--- config.mk ---
export PLATFORM = ihp-sg13g2
export DESIGN_NAME = rgmii_speed_ctrl
export DESIGN_NICKNAME = d
export VERILOG_FILES = /design/src/rtl/rgmii_speed_ctrl.sv
export SDC_FILE = /design/constraint.sdc
export NUM_CORES = 1
export LEC_CHECK = 0
export BUFFER_PORTS_ARGS = -buffer_cell sg13g2_buf_2
export CORE_MARGIN = 17
export CORE_UTILIZATION = 51
export CTS_CLUSTER_DIAMETER = 30
export DETAILED_ROUTE_END_ITERATION = 8
export GPL_ROUTABILITY_DRIVEN = 0
export HOLD_SLACK_MARGIN = 0.03
export PLACE_DENSITY = 0.72
export SKIP_LAST_GASP = 1
export SLEW_MARGIN = 20
export SYNTH_ARGS = -nofsm -noshare
export SYNTH_HDL_FRONTEND = slang
export SYNTH_SLANG_ARGS = --single-unit
--- constraint.sdc ---
create_clock -name clk -period 1.1 [get_ports clk]
set_input_delay 0.165 -clock clk [delete_from_list [all_inputs] [get_ports clk]]
set_output_delay 0.165 -clock clk [all_outputs]
set_load 0.01 [all_outputs]
--- src/rtl/rgmii_speed_ctrl.sv ---
`default_nettype none
// ============================================================================
// Module   : rgmii_speed_ctrl
// Purpose  : Link-speed switch sequencer for the RGMII MAC datapath. Quiesces
//            TX, holds the MAC in reset, flips the clock-mux / DDR-SDR select,
//            lets clocks settle and releases the datapath again.
// Revision : 1.0  initial release
// ============================================================================
module rgmii_speed_ctrl #(
  parameter int         DRAIN_TIMEOUT = 1024,
  parameter int         GATE_CYCLES   = 16,
  parameter int         SETTLE_CYCLES = 64,
  parameter logic [1:0] RESET_SPEED   = 2'b10
) (
  input  logic       clk,
  input  logic       rst,
  input  logic       req_valid,
  input  logic [1:0] req_speed,
  output logic       req_ready,
  input  logic       tx_idle,
  output logic       tx_pause,
  output logic       mac_rst,
  output logic       clk_sel,
  output logic       mii_sel,
  output logic [1:0] speed,
  output logic       done,
  output logic       err,
  output logic       drain_to
);

  // Counter is shared by DRAIN, GATE and SETTLE, so it is sized for the longest.
  localparam int c_max_ab  = (DRAIN_TIMEOUT > GATE_CYCLES) ? DRAIN_TIMEOUT : GATE_CYCLES;
  localparam int c_max_cyc = (c_max_ab > SETTLE_CYCLES) ? c_max_ab : SETTLE_CYCLES;
  localparam int c_cnt_w   = $clog2(c_max_cyc + 1);

  localparam logic [c_cnt_w-1:0] c_drain_last  = c_cnt_w'(DRAIN_TIMEOUT - 1);
  localparam logic [c_cnt_w-1:0] c_gate_last   = c_cnt_w'(GATE_CYCLES - 1);
  localparam logic [c_cnt_w-1:0] c_settle_last = c_cnt_w'(SETTLE_CYCLES - 1);
  localparam logic [c_cnt_w-1:0] c_cnt_max     = {c_cnt_w{1'b1}};

  localparam logic [1:0] c_speed_1g   = 2'b10;
  localparam logic [1:0] c_speed_bad  = 2'b11;
  localparam logic       c_clk_sel_rs = (RESET_SPEED == c_speed_1g);

  typedef enum logic [2:0] {
    ST_IDLE    = 3'd0,
    ST_DRAIN   = 3'd1,
    ST_GATE    = 3'd2,
    ST_SWITCH  = 3'd3,
    ST_SETTLE  = 3'd4,
    ST_RELEASE = 3'd5
  } state_t;

  state_t             state_q, state_d;
  logic [c_cnt_w-1:0] cnt_q, cnt_d;
  logic [1:0]         req_q, req_d;
  logic [1:0]         speed_q, speed_d;
  logic               clk_sel_q, clk_sel_d;
  logic               mii_sel_q, mii_sel_d;
  logic               mac_rst_q, mac_rst_d;
  logic               tx_pause_q, tx_pause_d;
  logic               req_ready_q, req_ready_d;
  logic               done_q, done_d;
  logic               err_q, err_d;
  logic               drain_to_q, drain_to_d;
  logic               w_accept;

  assign w_accept = req_valid && req_ready_q;

  // Next-state, counter and output decode. Outputs are derived from the next
  // state so that each registered output lines up with the state it belongs to.
  always_comb begin
    state_d    = state_q;
    req_d      = req_q;
    speed_d    = speed_q;
    done_d     = 1'b0;
    err_d      = 1'b0;
    drain_to_d = 1'b0;

    case (state_q)
      ST_IDLE: begin
        if (w_accept) begin
          if (req_speed == c_speed_bad) begin
            err_d = 1'b1;
          end else if (req_speed == speed_q) begin
            done_d = 1'b1;
          end else begin
            req_d   = req_speed;
            state_d = ST_DRAIN;
          end
        end
      end
      ST_DRAIN: begin
        if (tx_idle || (cnt_q == c_drain_last)) state_d = ST_GATE;
      end
      ST_GATE: begin
        if (cnt_q == c_gate_last) state_d = ST_SWITCH;
      end
      ST_SWITCH: begin
        // Select lines move here, landing in the first SETTLE cycle under reset.
        speed_d = req_q;
        state_d = ST_SETTLE;
      end
      ST_SETTLE: begin
        if (cnt_q == c_settle_last) state_d = ST_RELEASE;
      end
      ST_RELEASE: begin
        state_d = ST_IDLE;
      end
      default: begin
        state_d = ST_IDLE;
      end
    endcase

    // Clear on state entry, otherwise count up and saturate.
    if (state_d != state_q) begin
      cnt_d = '0;
    end else if (cnt_q == c_cnt_max) begin
      cnt_d = cnt_q;
    end else begin
      cnt_d = cnt_q + c_cnt_w'(1);
    end

    // The timeout pulse must be visible during the last DRAIN cycle itself,
    // so it is raised as the counter steps onto its final value.
    drain_to_d  = (state_d == ST_DRAIN) && (cnt_d == c_drain_last);
    done_d      = done_d || (state_d == ST_RELEASE);
    req_ready_d = (state_d == ST_IDLE);
    tx_pause_d  = (state_d != ST_IDLE) && (state_d != ST_RELEASE);
    mac_rst_d   = (state_d == ST_GATE) || (state_d == ST_SWITCH) ||
                  (state_d == ST_SETTLE);
    clk_sel_d   = (speed_d == c_speed_1g);
    mii_sel_d   = (speed_d != c_speed_1g);
  end

  // State and output registers; reset lands in SETTLE to run the power-up hold.
  always_ff @(posedge clk or posedge rst) begin
    if (rst) begin
      state_q     <= ST_SETTLE;
      cnt_q       <= '0;
      req_q       <= RESET_SPEED;
      speed_q     <= RESET_SPEED;
      clk_sel_q   <= c_clk_sel_rs;
      mii_sel_q   <= ~c_clk_sel_rs;
      mac_rst_q   <= 1'b1;
      tx_pause_q  <= 1'b1;
      req_ready_q <= 1'b0;
      done_q      <= 1'b0;
      err_q       <= 1'b0;
      drain_to_q  <= 1'b0;
    end else begin
      state_q     <= state_d;
      cnt_q       <= cnt_d;
      req_q       <= req_d;
      speed_q     <= speed_d;
      clk_sel_q   <= clk_sel_d;
      mii_sel_q   <= mii_sel_d;
      mac_rst_q   <= mac_rst_d;
      tx_pause_q  <= tx_pause_d;
      req_ready_q <= req_ready_d;
      done_q      <= done_d;
      err_q       <= err_d;
      drain_to_q  <= drain_to_d;
    end
  end

  assign req_ready = req_ready_q;
  assign tx_pause  = tx_pause_q;
  assign mac_rst   = mac_rst_q;
  assign clk_sel   = clk_sel_q;
  assign mii_sel   = mii_sel_q;
  assign speed     = speed_q;
  assign done      = done_q;
  assign err       = err_q;
  assign drain_to  = drain_to_q;

endmodule
`default_nettype wire

==> results of run 1 <==
## registers in the layout, indices dropped and copies added, names as in the netlist, 2 cells and up
register,cells
cnt_q,11
state_q,3
req_q,2
speed,2
## report_power, final
part	switching (mW)	internal (mW)	total [mW]
clock network	0.197	0.0971	0.295
logic	0.416	0.449	0.865
registers	0.133	1.68	1.81
## metal layers
layer   wire, um  GRT usage (%)  up-vias  share of wire (%)
Metal1         -              -      600                  -
Metal2      2400           17.0      511                 59
Metal3      1600           7.98       25                 39
Metal4       105              0        0                2.6
Metal5         0              0        -                  0
## stage by stage
stage	power [mW]	std cells	utilization, %	area [um^2]
floorplan	2.30	131	-	2320
global placement	2.60	175	62.0	2680
detailed placement	2.63	175	62.0	2680
CTS	2.95	186	64.6	2790
global route	3.13	191	66.3	2860
finish	2.97	191	66.3	2860
## worst max-delay path by stage
stage	start	to
finish	cnt_q[3]	cnt_q[9]
global route	cnt_q[5]	cnt_q[3]
CTS	cnt_q[6]	cnt_q[9]
detailed placement	cnt_q[6]	cnt_q[9]
global placement	state_q[2]	cnt_q[7]
floorplan	cnt_q[0]	cnt_q[1]
## cell families after synthesis
family                    Yosys count  synth area share (%)
buffers and inverters              14                  5.39
AOI/OAI and AO/OA                  27                  10.9
xor gates and xnor gates            7                  4.37
muxes                               3                  2.34
DFF                                26                  54.8
and+or+nand+nor                    54                  22.2
## cell type report
| class | instances | area (um^2) | share of cell area (%) |
|---|---|---|---|
| clock buffers | 5 | 45.4 | 1.59 |
| clock inverters | 2 | 10.9 | 0.380 |
| inverters | 10 | 54.4 | 1.90 |
| multi-input cells | 91 | 958 | 33.5 |
| flip-flops and latches | 26 | 1280 | 44.9 |
| repair buffers | 57 | 508 | 17.8 |
## cells in the mapped netlist
master,number
a21o_1,1
a21oi_1,15
a22oi_1,3
and2_1,2
and3_1,2
and4_2,1
buf_2,1
buf_4,1
buf_8,2
dfrbpq_1,26
inv_1,10
mux2_1,3
nand2_1,8
nand2b_1,3
nand3_1,5
nand4_1,4
nor2_1,12
nor2b_1,2
nor3_1,5
nor4_1,4
nor4_2,1
o21ai_1,8
or2_2,1
or3_1,2
or3_2,1
or4_1,1
xnor2_1,5
xor2_1,2
## repair_timing
item | in CTS | in global routing
gates resized for setup | 5 | 12
setup buffers | 4 | 6
pin swaps | 6 | 7
setup endpoints to repair | 12 | 17
hold endpoints to repair | 0 | 0
## worst max-delay path: stages, from the launching register on
cell and delay, ps:
dfrbpq_2 220, nand4_1 160, buf_4 130, nor4_2 110, a21oi_1 100, nand3_1 60, buf_4 100, buf_2 80
nor2_1 40
==> metrics.sh, run 1 <==
N_TAP_CELL=0
FINALCRITICALPERIOD_PS=1110
CRIT_PATH_START_KIND='flip-flop'
CTS.SINKS=26
POWERDENSITY_mW_PER_MM2=1040
DETAILED_PLACE_HPWL_UM=2980
CLOCKBUFFERDEPTH=2
FINALHOLDWORSTSLACK_PS=141
IOPINCOUNT=16
DIE_AREA_MM2=0.0103
YOSYS-TOP-CELLS-AREA='dfrbpq_1, a21oi_1, nor2_1, o21ai_1, xnor2_1'
YOSYS_WARNING_COUNT=1
MIN_FROM='req_speed[1]'
MAX_CAP_VIOL=0
FIRST_GLOBAL_VIAS=1069
FINAL.FILL_COUNT=223
CRITPATHKIND='reg -> reg'
SYNTH_NETS=137
DRT_PRE_ANTENNA_ITERS=4
AREA_OF_THE_PLACEABLE_CORE_MM2=0.00432
YS_SEQ_AREA_SHARE_PCT=54.8
FINAL_HOLD_VIOS=0
R2R_SLACK_PS=-9
HOLDPATHEND='req_q[1]'
POSTROUTEWIRELENGTH_UM=4100
HP-CLASS='in -> reg'
POST_SYNTH.CELL_AREA_AVG_UM2=17.7
TOTAL_CTS_BUFFERS=5
FINAL_ANTENNA_NET_COUNT=0
CRIT_FANOUT=4
SYNTH_LARGEST_TYPE_AREA_FRACTION_PCT=54.8
VIOLATIONS='negative setup slack'
WORST_HOLD_PATH.NUM_CELLS=2
GRT.OVERFLOW.TOTAL=0
MOSTFREQUENTLAYOUTCELL='buf_1'
TIGHTESTPINTRANSITION_PS=247
R2R-START='cnt_q[3]'
DIE_WIDTH_UM=102
CTS_TREE='done'
NUMPORTBUFFERS=15
SYN_TO_FINAL_GROWTH_PCT=23.1
ROUTEDWLPERCELL_UM=21.5
MAPPEDNETLISTAREA_MM2=0.00232
PEAKVDDDROP_mV=10.1
SETUP-VIOLATIONS-FINAL=1
MOST-COMMON-LAYOUT-CELLS='buf_1, buf_2, dfrbpq_1, a21oi_1, inv_1'
FINAL_MIN_PERIOD_OVER_CLOCK_PERIOD_PCT=101
FMAX_MHz=902
NUMBER_OF_VIAS_IN_THE_ROUTED_LAYOUT=1136
POWER.LEAKAGE_nW=105
CRITICAL_PATH.ENDPOINT_TYPE='flip-flop'
SYNTHCELLS=131
FANOUT_VIOLATIONS=0
OUTCOME='complete, but fails checks'
FINALNETCOUNT=197
WORSTPATHARRIVAL_PS=1210
GLOBALROUTETOTALUTIL_PCT=5.93
GRT_MAX_DEGREE=9
NUMBER_OF_ANTENNA_VIOLATIONS_AT_THE_FIRST_CHECK_IN_GLOBAL_ROUTING=0
WORST_SKEW_PAIR.LATE_LATENCY_PS=210
SYNTH_AREA_LEADER_CELL='dfrbpq_1'
POST-ROUTE-DRC-COUNT=0
UNREPAIRED_SETUP_ENDPOINTS_AFTER_GLOBAL_ROUTING='yes'
CP_DATA_REQUIRED_TIME_PS=1200
GRT_FIRST_PASS_WIRELENGTH_UM=6780
VIA_PER_INST=5.95
MAXSLEWVIOLCOUNT=0
INITIAL_UTILIZATION_PCT=53.8
CTS.HOLD.BUFFERS_ADDED=0
MAX_SLEW_MARGIN_PCT=90.2
WORSTREG2REGEND='cnt_q[9]'
DIODES=0
CTS_ROOT_BUF='buf_2'
H-TREE-DEPTH=2
DETAILEDROUTE.FIRSTITERATIONVIOLATIONS=97
FINAL.SETUP.TNS_PS=-9.20
SYNTH-SEQ-CELLS=26
DP_SLACK_PS=-8.36
SETUP_WS_PS=-9.20
FF2FF_PATH_DEPTH=8
DIE_H_UM=102
YOSYSUNIQUECELLTYPES=28
FINALCLOCKSKEW_PS=13.2
FINAL_LAYOUT_SIZE_SUFFIX_GT1_SHARE_PCT=24.6
FLOORPLAN.ROWS=17
CLOCK_TRANSITION_TIME_AT_THE_FLIP_FLOP_CLOCK_PINS_OF_THE_WORST_SETUP_AND_HOLD_PATHS_PS=80
(Power assumes the default switching activity.)
==> run 2: changes to the inputs <==
--- a/config.mk
+++ b/config.mk
@@ -8,6 +8,7 @@
 export BUFFER_PORTS_ARGS = -buffer_cell sg13g2_buf_2
 export CORE_MARGIN = 17
 export CORE_UTILIZATION = 51
+export CTS_BUF_LIST = sg13g2_buf_4 sg13g2_buf_8 sg13g2_buf_16
 export CTS_CLUSTER_DIAMETER = 30
 export DETAILED_ROUTE_END_ITERATION = 8
 export GPL_ROUTABILITY_DRIVEN = 0
==> run 2 against run 1 <==
Maximum frequency is 1.3% higher; sequential power hardly changed; register-to-register slack hardly changed; critical path depth stayed put; die area stayed put; global-route usage hardly changed; the flow now finishes without violations; largest cell class unchanged; wire length is 0.17% lower; cell count is 1.0% lower.
==> metrics.sh, run 2 (synthesis results as in run 1) <==
OUTCOME='complete, no violations'
CPMOSTUSEDCELL='buf_2'
MAX_SLEW_MARGIN_PCT=90.3
INTERNAL-POWER_mW=2.31
FINAL-INSTANCE-COUNT-EXCL-FILL=189
H-TREE-DEPTH=2
FINALCRITICALPERIOD_PS=1090
GROUTE.LAYER.METAL3.USAGE_PCT=8.02
CRIT_FANOUT=3
TOP_REGS='cnt_q: 11 flops, state_q: 3 flops'
GRT_USE_METAL2_PCT=16.7
ROUTEDWLPERCELL_UM=21.7
SYN_TO_FINAL_GROWTH_PCT=24.2
CTS.HOLD.BUFFERS_ADDED=0
CLOCK_POWER_SHARE_PCT=12.2
GRT_MAX_DEGREE=9
CRITICAL-PATH-TOP-DELAY-FAMILY='simple AND/OR/NAND/NOR gates'
FINALNETCOUNT=195
POWER.SHARE.SWITCHING_PCT=24.5
FINAL_MIN_PERIOD_OVER_CLOCK_PERIOD_PCT=99.5
WORST_HOLD_PATH.NUM_CELLS=2
AREA_OF_THE_PLACEABLE_CORE_MM2=0.00432
MAXSLEWVIOLCOUNT=0
MAX_CAP_VIOL=0
HP-CLASS='in -> reg'
POST-ROUTE-DRC-COUNT=0
R2R-START='cnt_q[7]'
WORSTPATHARRIVAL_PS=1180
FINAL_LAYOUT_SIZE_SUFFIX_GT1_SHARE_PCT=25.9
CLOCKBUFFERDEPTH=2
DETAILED_PLACE_HPWL_UM=2980
PEAKVDDDROP_mV=9.21
FIRST_GLOBAL_VIAS=1076
WORSTREG2REGEND='cnt_q[9]'
WORST_SKEW_PAIR.LATE_LATENCY_PS=200
SETUP-VIOLATIONS-FINAL=0
CP.BUFFERS_INVERTERS=3
GLOBAL_ROUTE.USAGE.METAL4_PCT=0
FINAL_ANTENNA_NET_COUNT=0
CRIT_PATH_START_KIND='flip-flop'
N_TAP_CELL=0
CTS_TREE='done'
MOST-COMMON-LAYOUT-CELLS='buf_1, buf_2, dfrbpq_1, a21oi_1, inv_1'
CLOCK_TRANSITION_TIME_AT_THE_FLIP_FLOP_CLOCK_PINS_OF_THE_WORST_SETUP_AND_HOLD_PATHS_PS=50
NUMPLACEDINSTANCES=175
DIODES=0
COMB_POWER_SHARE_PCT=28.1
CP_DATA_REQUIRED_TIME_PS=1190
CTS_ROOT_BUF='buf_4'
FLOORPLAN.ROWS=17
TOP_REGISTER='cnt_q'
CRITICAL_PATH.ENDPOINT_TYPE='flip-flop'
CRITPATHKIND='reg -> reg'
FINALCLOCKSKEW_PS=6.30
CTS.SINKS=26
FF2FF_PATH_DEPTH=8
FINAL.SETUP.TNS_PS=0
DIE_AREA_MM2=0.0103
R2R_SLACK_PS=5
IOPINCOUNT=16
GRT_FIRST_PASS_WIRELENGTH_UM=6750
PATH_DEPTH=8
TIMING.CRITICAL_PATH.FROM='cnt_q[7]'
NUMBER_OF_VIAS_IN_THE_ROUTED_LAYOUT=1154
GRT-BUSIEST-LAYER='Metal2'
ORDERED_CELL_LIST_FOR_THE_CRITICAL_PATH='buf_2, or3_1, nor4_2, a22oi_1, nand3_1, buf_4, buf_2, nor2_1'
POWERDENSITY_mW_PER_MM2=1060
FMAX_MHz=913
MOSTFREQUENTLAYOUTCELL='buf_1'
FANOUT_VIOLATIONS=0
CP-ENDPOINT='cnt_q[9]'
INITIAL_UTILIZATION_PCT=53.8
FINALHOLDWORSTSLACK_PS=161
VIA_PER_INST=6.11
DETAILEDROUTE.FIRSTITERATIONVIOLATIONS=81
SEQUENTIALPOWERSHARE_PCT=59.7
LARGEST_REGISTER_FFS=11
LAYOUT.CORE_UTILIZATION_PCT=66.8
NUMPORTBUFFERS=15
DIE_H_UM=102
GRT.OVERFLOW.TOTAL=0
CPPEAKSTAGEDELAY_PS=210
TIGHTESTPINTRANSITION_PS=244
FINAL_HOLD_VIOS=0
DIE_WIDTH_UM=102
GLOBALROUTETOTALUTIL_PCT=5.88
TOTAL_CTS_BUFFERS=5
DRT_PRE_ANTENNA_ITERS=4
UNREPAIRED_SETUP_ENDPOINTS_AFTER_GLOBAL_ROUTING='yes'
CRITICAL-PATH-SLOWEST-CELL='or3_1'
P_SWITCHING_uW=750
POSTROUTEWIRELENGTH_UM=4100
POWER.LEAKAGE_nW=104
NUMBER_OF_ANTENNA_VIOLATIONS_AT_THE_FIRST_CHECK_IN_GLOBAL_ROUTING=0
run 2: per-layer routing:
metal | up-vias | wire (um)
Metal1 | 596 | -
Metal2 | 519 | 2340
Metal3 | 39 | 1600
Metal4 | 0 | 157
Metal5 | - | 0
run 2: power groups by stage:
| stage | registers [mW] | logic (mW) | clock network, mW |
|---|---|---|---|
| after CTS | 1.82 | 0.836 | 0.383 |
| final | 1.83 | 0.860 | 0.374 |
| after floorplan | 1.82 | 0.483 | 0 |
| after global routing | 1.85 | 0.966 | 0.411 |
| after detailed placement | 1.82 | 0.804 | 0 |
| after global placement | 1.81 | 0.787 | 0 |
run 2: what timing repair did:
| item | 4_1_cts | 5_1_grt |
|---|---|---|
| endpoints found under the setup margin | 12 | 17 |
| pin swaps | 5 | 9 |
| gates resized for setup | 4 | 15 |
| setup buffers | 2 | 6 |
| hold endpoints to repair | 0 | 0 |
run 2: layout make-up:
type | count | area, um^2
fill | 222 | 1430
sequential | 26 | 1290
multi-input combinational | 91 | 969
timing repair buffer | 55 | 494
clock buffer | 5 | 72.6
inverter | 10 | 54.4
clock inverter | 2 | 10.9
run 2: worst min-delay path by stage:
stage               slack [ps]        to    startpoint
floorplan                  250  req_q[1]  req_speed[1]
global placement           300  req_q[1]      req_q[1]
detailed placement         300  req_q[1]      req_q[1]
CTS                        160  req_q[1]  req_speed[1]
global route               170  req_q[1]  req_speed[1]
finish                     160  req_q[1]  req_speed[1]
run 2: stage by stage:
step,area [um^2],power [mW],setup WS [ps]
after floorplan,2320,2.30,10.1
after global placement,2680,2.60,-29.0
after detailed placement,2680,2.63,-8.36
after CTS,2800,3.04,0.133
after global routing,2890,3.23,-81.2
final,2890,3.06,5.24
run 2: worst reg2reg max path, stage by stage, from the launching register on:
cell and delay [ps]:
dfrbpq_1 190, buf_2 80, or3_1 210, nor4_2 120
a22oi_1 100, nand3_1 70, buf_4 110, buf_2 80
nor2_1 40
==> run 3: changes to the inputs <==
--- a/config.mk
+++ b/config.mk
@@ -12,6 +12,7 @@
 export CTS_CLUSTER_DIAMETER = 30
 export DETAILED_ROUTE_END_ITERATION = 8
 export GPL_ROUTABILITY_DRIVEN = 0
+export GPL_TIMING_DRIVEN = 0
 export HOLD_SLACK_MARGIN = 0.03
 export PLACE_DENSITY = 0.72
 export SKIP_LAST_GASP = 1
==> run 3 against run 2 <==
The run now ends with negative setup slack unresolved; cell count shrank 0.53%; clock power down 2%; die area stayed put; sequential share of layout area shrank 1.3 points; register-to-register slack lost 90 ps; sequential power about the same; first-iteration DRC count up 22%; hold slack improved by 2.3 ps; combinational power rose by 26%; core utilization increased by 2.6 points; maximum frequency shrank 7.5%; largest cell class unchanged; clock skew increased by 2.7 ps.
==> metrics.sh, run 3 (synthesis results as in run 1) <==
MAXSLEWVIOLCOUNT=0
FINALNETCOUNT=194
SETUP_WS_PS=-83.1
POSTROUTEWIRELENGTH_UM=4500
FINAL_HOLD_VIOS=0
TIGHTESTPINTRANSITION_PS=249
CTS_TREE='done'
CLOCK_POWER_SHARE_PCT=11.1
POWERDENSITY_mW_PER_MM2=1100
FINAL-INSTANCE-COUNT-EXCL-FILL=188
FINALCRITICALPERIOD_PS=1180
N_TAP_CELL=0
FIRST_GLOBAL_VIAS=1068
CRIT_PATH_START_KIND='flip-flop'
P_SWITCHING_uW=831
FINALHOLDWORSTSLACK_PS=163
CTS_ROOT_BUF='buf_4'
GRT.OVERFLOW.TOTAL=0
ROUTEDWLPERCELL_UM=23.9
CRITPATHKIND='reg -> reg'
VIOLATIONS='negative setup slack'
UNREPAIRED_SETUP_ENDPOINTS_AFTER_GLOBAL_ROUTING='yes'
TOTAL_CTS_BUFFERS=5
DRT_PRE_ANTENNA_ITERS=4
H-TREE-DEPTH=2
NUMBER_OF_VIAS_IN_THE_ROUTED_LAYOUT=1176
R2R_SLACK_PS=-80
WORSTPATHARRIVAL_PS=1260
GRT_MAX_DEGREE=9
SEQUENTIALPOWERSHARE_PCT=56.0
INITIAL_UTILIZATION_PCT=53.8
DETAILEDROUTE.FIRSTITERATIONVIOLATIONS=99
GRT_FIRST_PASS_WIRELENGTH_UM=6920
POWER.SHARE.SWITCHING_PCT=25.2
MIN_FROM='req_speed[1]'
R2R-START='cnt_q[1]'
TOP_REGS='cnt_q: 11 flops, state_q: 3 flops'
MAX_CAP_VIOL=0
COMB_POWER_SHARE_PCT=32.9
VIA_PER_INST=6.26
FINAL_ANTENNA_NET_COUNT=0
FINAL-SEQ-AREA_MM2=0.00130
IOPINCOUNT=16
DIE_WIDTH_UM=102
WORST_SKEW_PAIR.LATE_LATENCY_PS=190
DIE_H_UM=102
AREA_OF_THE_PLACEABLE_CORE_MM2=0.00432
DIODES=0
SYN_TO_FINAL_GROWTH_PCT=29.0
NUMPORTBUFFERS=15
CLOCK_TRANSITION_TIME_AT_THE_FLIP_FLOP_CLOCK_PINS_OF_THE_WORST_SETUP_AND_HOLD_PATHS_PS=50
FINAL_MIN_PERIOD_OVER_CLOCK_PERIOD_PCT=108
HP-CLASS='in -> reg'
POWER.LEAKAGE_nW=104
LARGEST_REGISTER_FFS=11
GLOBALROUTETOTALUTIL_PCT=6.03
NUMBER_OF_ANTENNA_VIOLATIONS_AT_THE_FIRST_CHECK_IN_GLOBAL_ROUTING=0
FF2FF_PATH_DEPTH=8
PEAKVDDDROP_mV=7.88
WORSTREG2REGEND='cnt_q[3]'
POST-LAYOUT-TOTAL-POWER_mW=3.29
CP_DATA_REQUIRED_TIME_PS=1170
FINAL_LAYOUT_SIZE_SUFFIX_GT1_SHARE_PCT=33.0
CLOCKBUFFERDEPTH=2
OUTCOME='complete, but fails checks'
TOP_REGISTER='cnt_q'
MULTI_INPUT_AREA_MM2=0.00100
POST-ROUTE-DRC-COUNT=0
MOST-COMMON-LAYOUT-CELLS='buf_1, buf_2, dfrbpq_1, inv_1, dfrbpq_2'
CRIT_FANOUT=8
HOLDPATHEND='req_q[1]'
FANOUT_VIOLATIONS=0
MAX_SLEW_MARGIN_PCT=90.1
FMAX_MHz=845
NUMPLACEDINSTANCES=153
WORST_HOLD_PATH.NUM_CELLS=2
MOSTFREQUENTLAYOUTCELL='buf_1'
FLOORPLAN.ROWS=17
DETAILED_PLACE_HPWL_UM=2680
CTS.SINKS=26
INTERNAL-POWER_mW=2.46
FINALCLOCKSKEW_PS=9.05
CRITICAL_PATH.ENDPOINT_TYPE='flip-flop'
LAYOUT.CORE_UTILIZATION_PCT=69.4
SETUP-VIOLATIONS-FINAL=15
FINAL.FILL_COUNT=204
DIE_AREA_MM2=0.0103
-- run 3: cell types whose count changed in the layout (fill, tap and decap cells not counted), sizes merged --
cell,delta
buf,-1
-- run 3: power groups by stage --
stage	combinational (mW)	sequential [mW]	clock [mW]
after floorplan	0.483	1.82	0
after global placement	0.672	1.83	0
after detailed placement	0.706	1.84	0
after CTS	1.01	1.83	0.373
after global routing	1.18	1.87	0.409
final	1.08	1.84	0.367
-- run 3: area by class of cell --
type | instances | share of cell area, %
Inverter | 10 | 1.82
Clock buffer | 5 | 2.42
Clock inverter | 2 | 0.363
Multi-Input combinational cell | 91 | 33.5
Timing Repair Buffer | 52 | 17.1
Sequential cell | 26 | 43.2
Buffer | 2 | 1.57
-- run 3: how the worst max path moves through the flow --
| stage | startpoint | endpoint | slack, ps | cells after the start |
|---|---|---|---|---|
| 2_1_floorplan | cnt_q[0] | cnt_q[1] | 10 | 6 |
| 3_3_place_gp | cnt_q[0] | cnt_q[1] | -170 | 6 |
| 3_5_place_dp | state_q[0] | cnt_q[1] | -370 | 9 |
| 4_1_cts | cnt_q[1] | cnt_q[0] | -6 | 8 |
| 5_1_grt | cnt_q[3] | drain_to | -140 | 6 |
| 6_report | cnt_q[1] | cnt_q[3] | -80 | 8 |
-- run 3: metrics by stage --
| stage | area, um^2 | setup TNS [ps] | worst slack (ps) |
|---|---|---|---|
| after detailed placement | 2510 | -3860 | -367 |
| after CTS | 2930 | -32.5 | -6.40 |
| after global placement | 2460 | -1900 | -171 |
| after global routing | 3000 | -1870 | -143 |
| after floorplan | 2320 | 0 | 10.1 |
| final | 3000 | -912 | -83.1 |
-- run 3: per-layer routing --
metal | wire length [um] | global-route usage, %
Metal3 | 1670 | 7.78
Metal5 | 0 | 0
Metal4 | 191 | 0
Metal2 | 2640 | 17.8
-- run 3: what timing repair did --
action | CTS | global route
setup buffers | 28 | 6
cloned | 0 | 0
gates resized for setup | 33 | 8
pin swaps | 10 | 13
endpoints found under the setup margin | 19 | 18
hold buffers | 0 | 0
-- run 3: critical path: stages, from the launching register on --
cell      delay (ps)
dfrbpq_2         210
nand4_1          170
buf_1            120
nor4_2           160
a21oi_1          100
nand3_1           90
buf_8            100
buf_16            70
a21oi_2           30
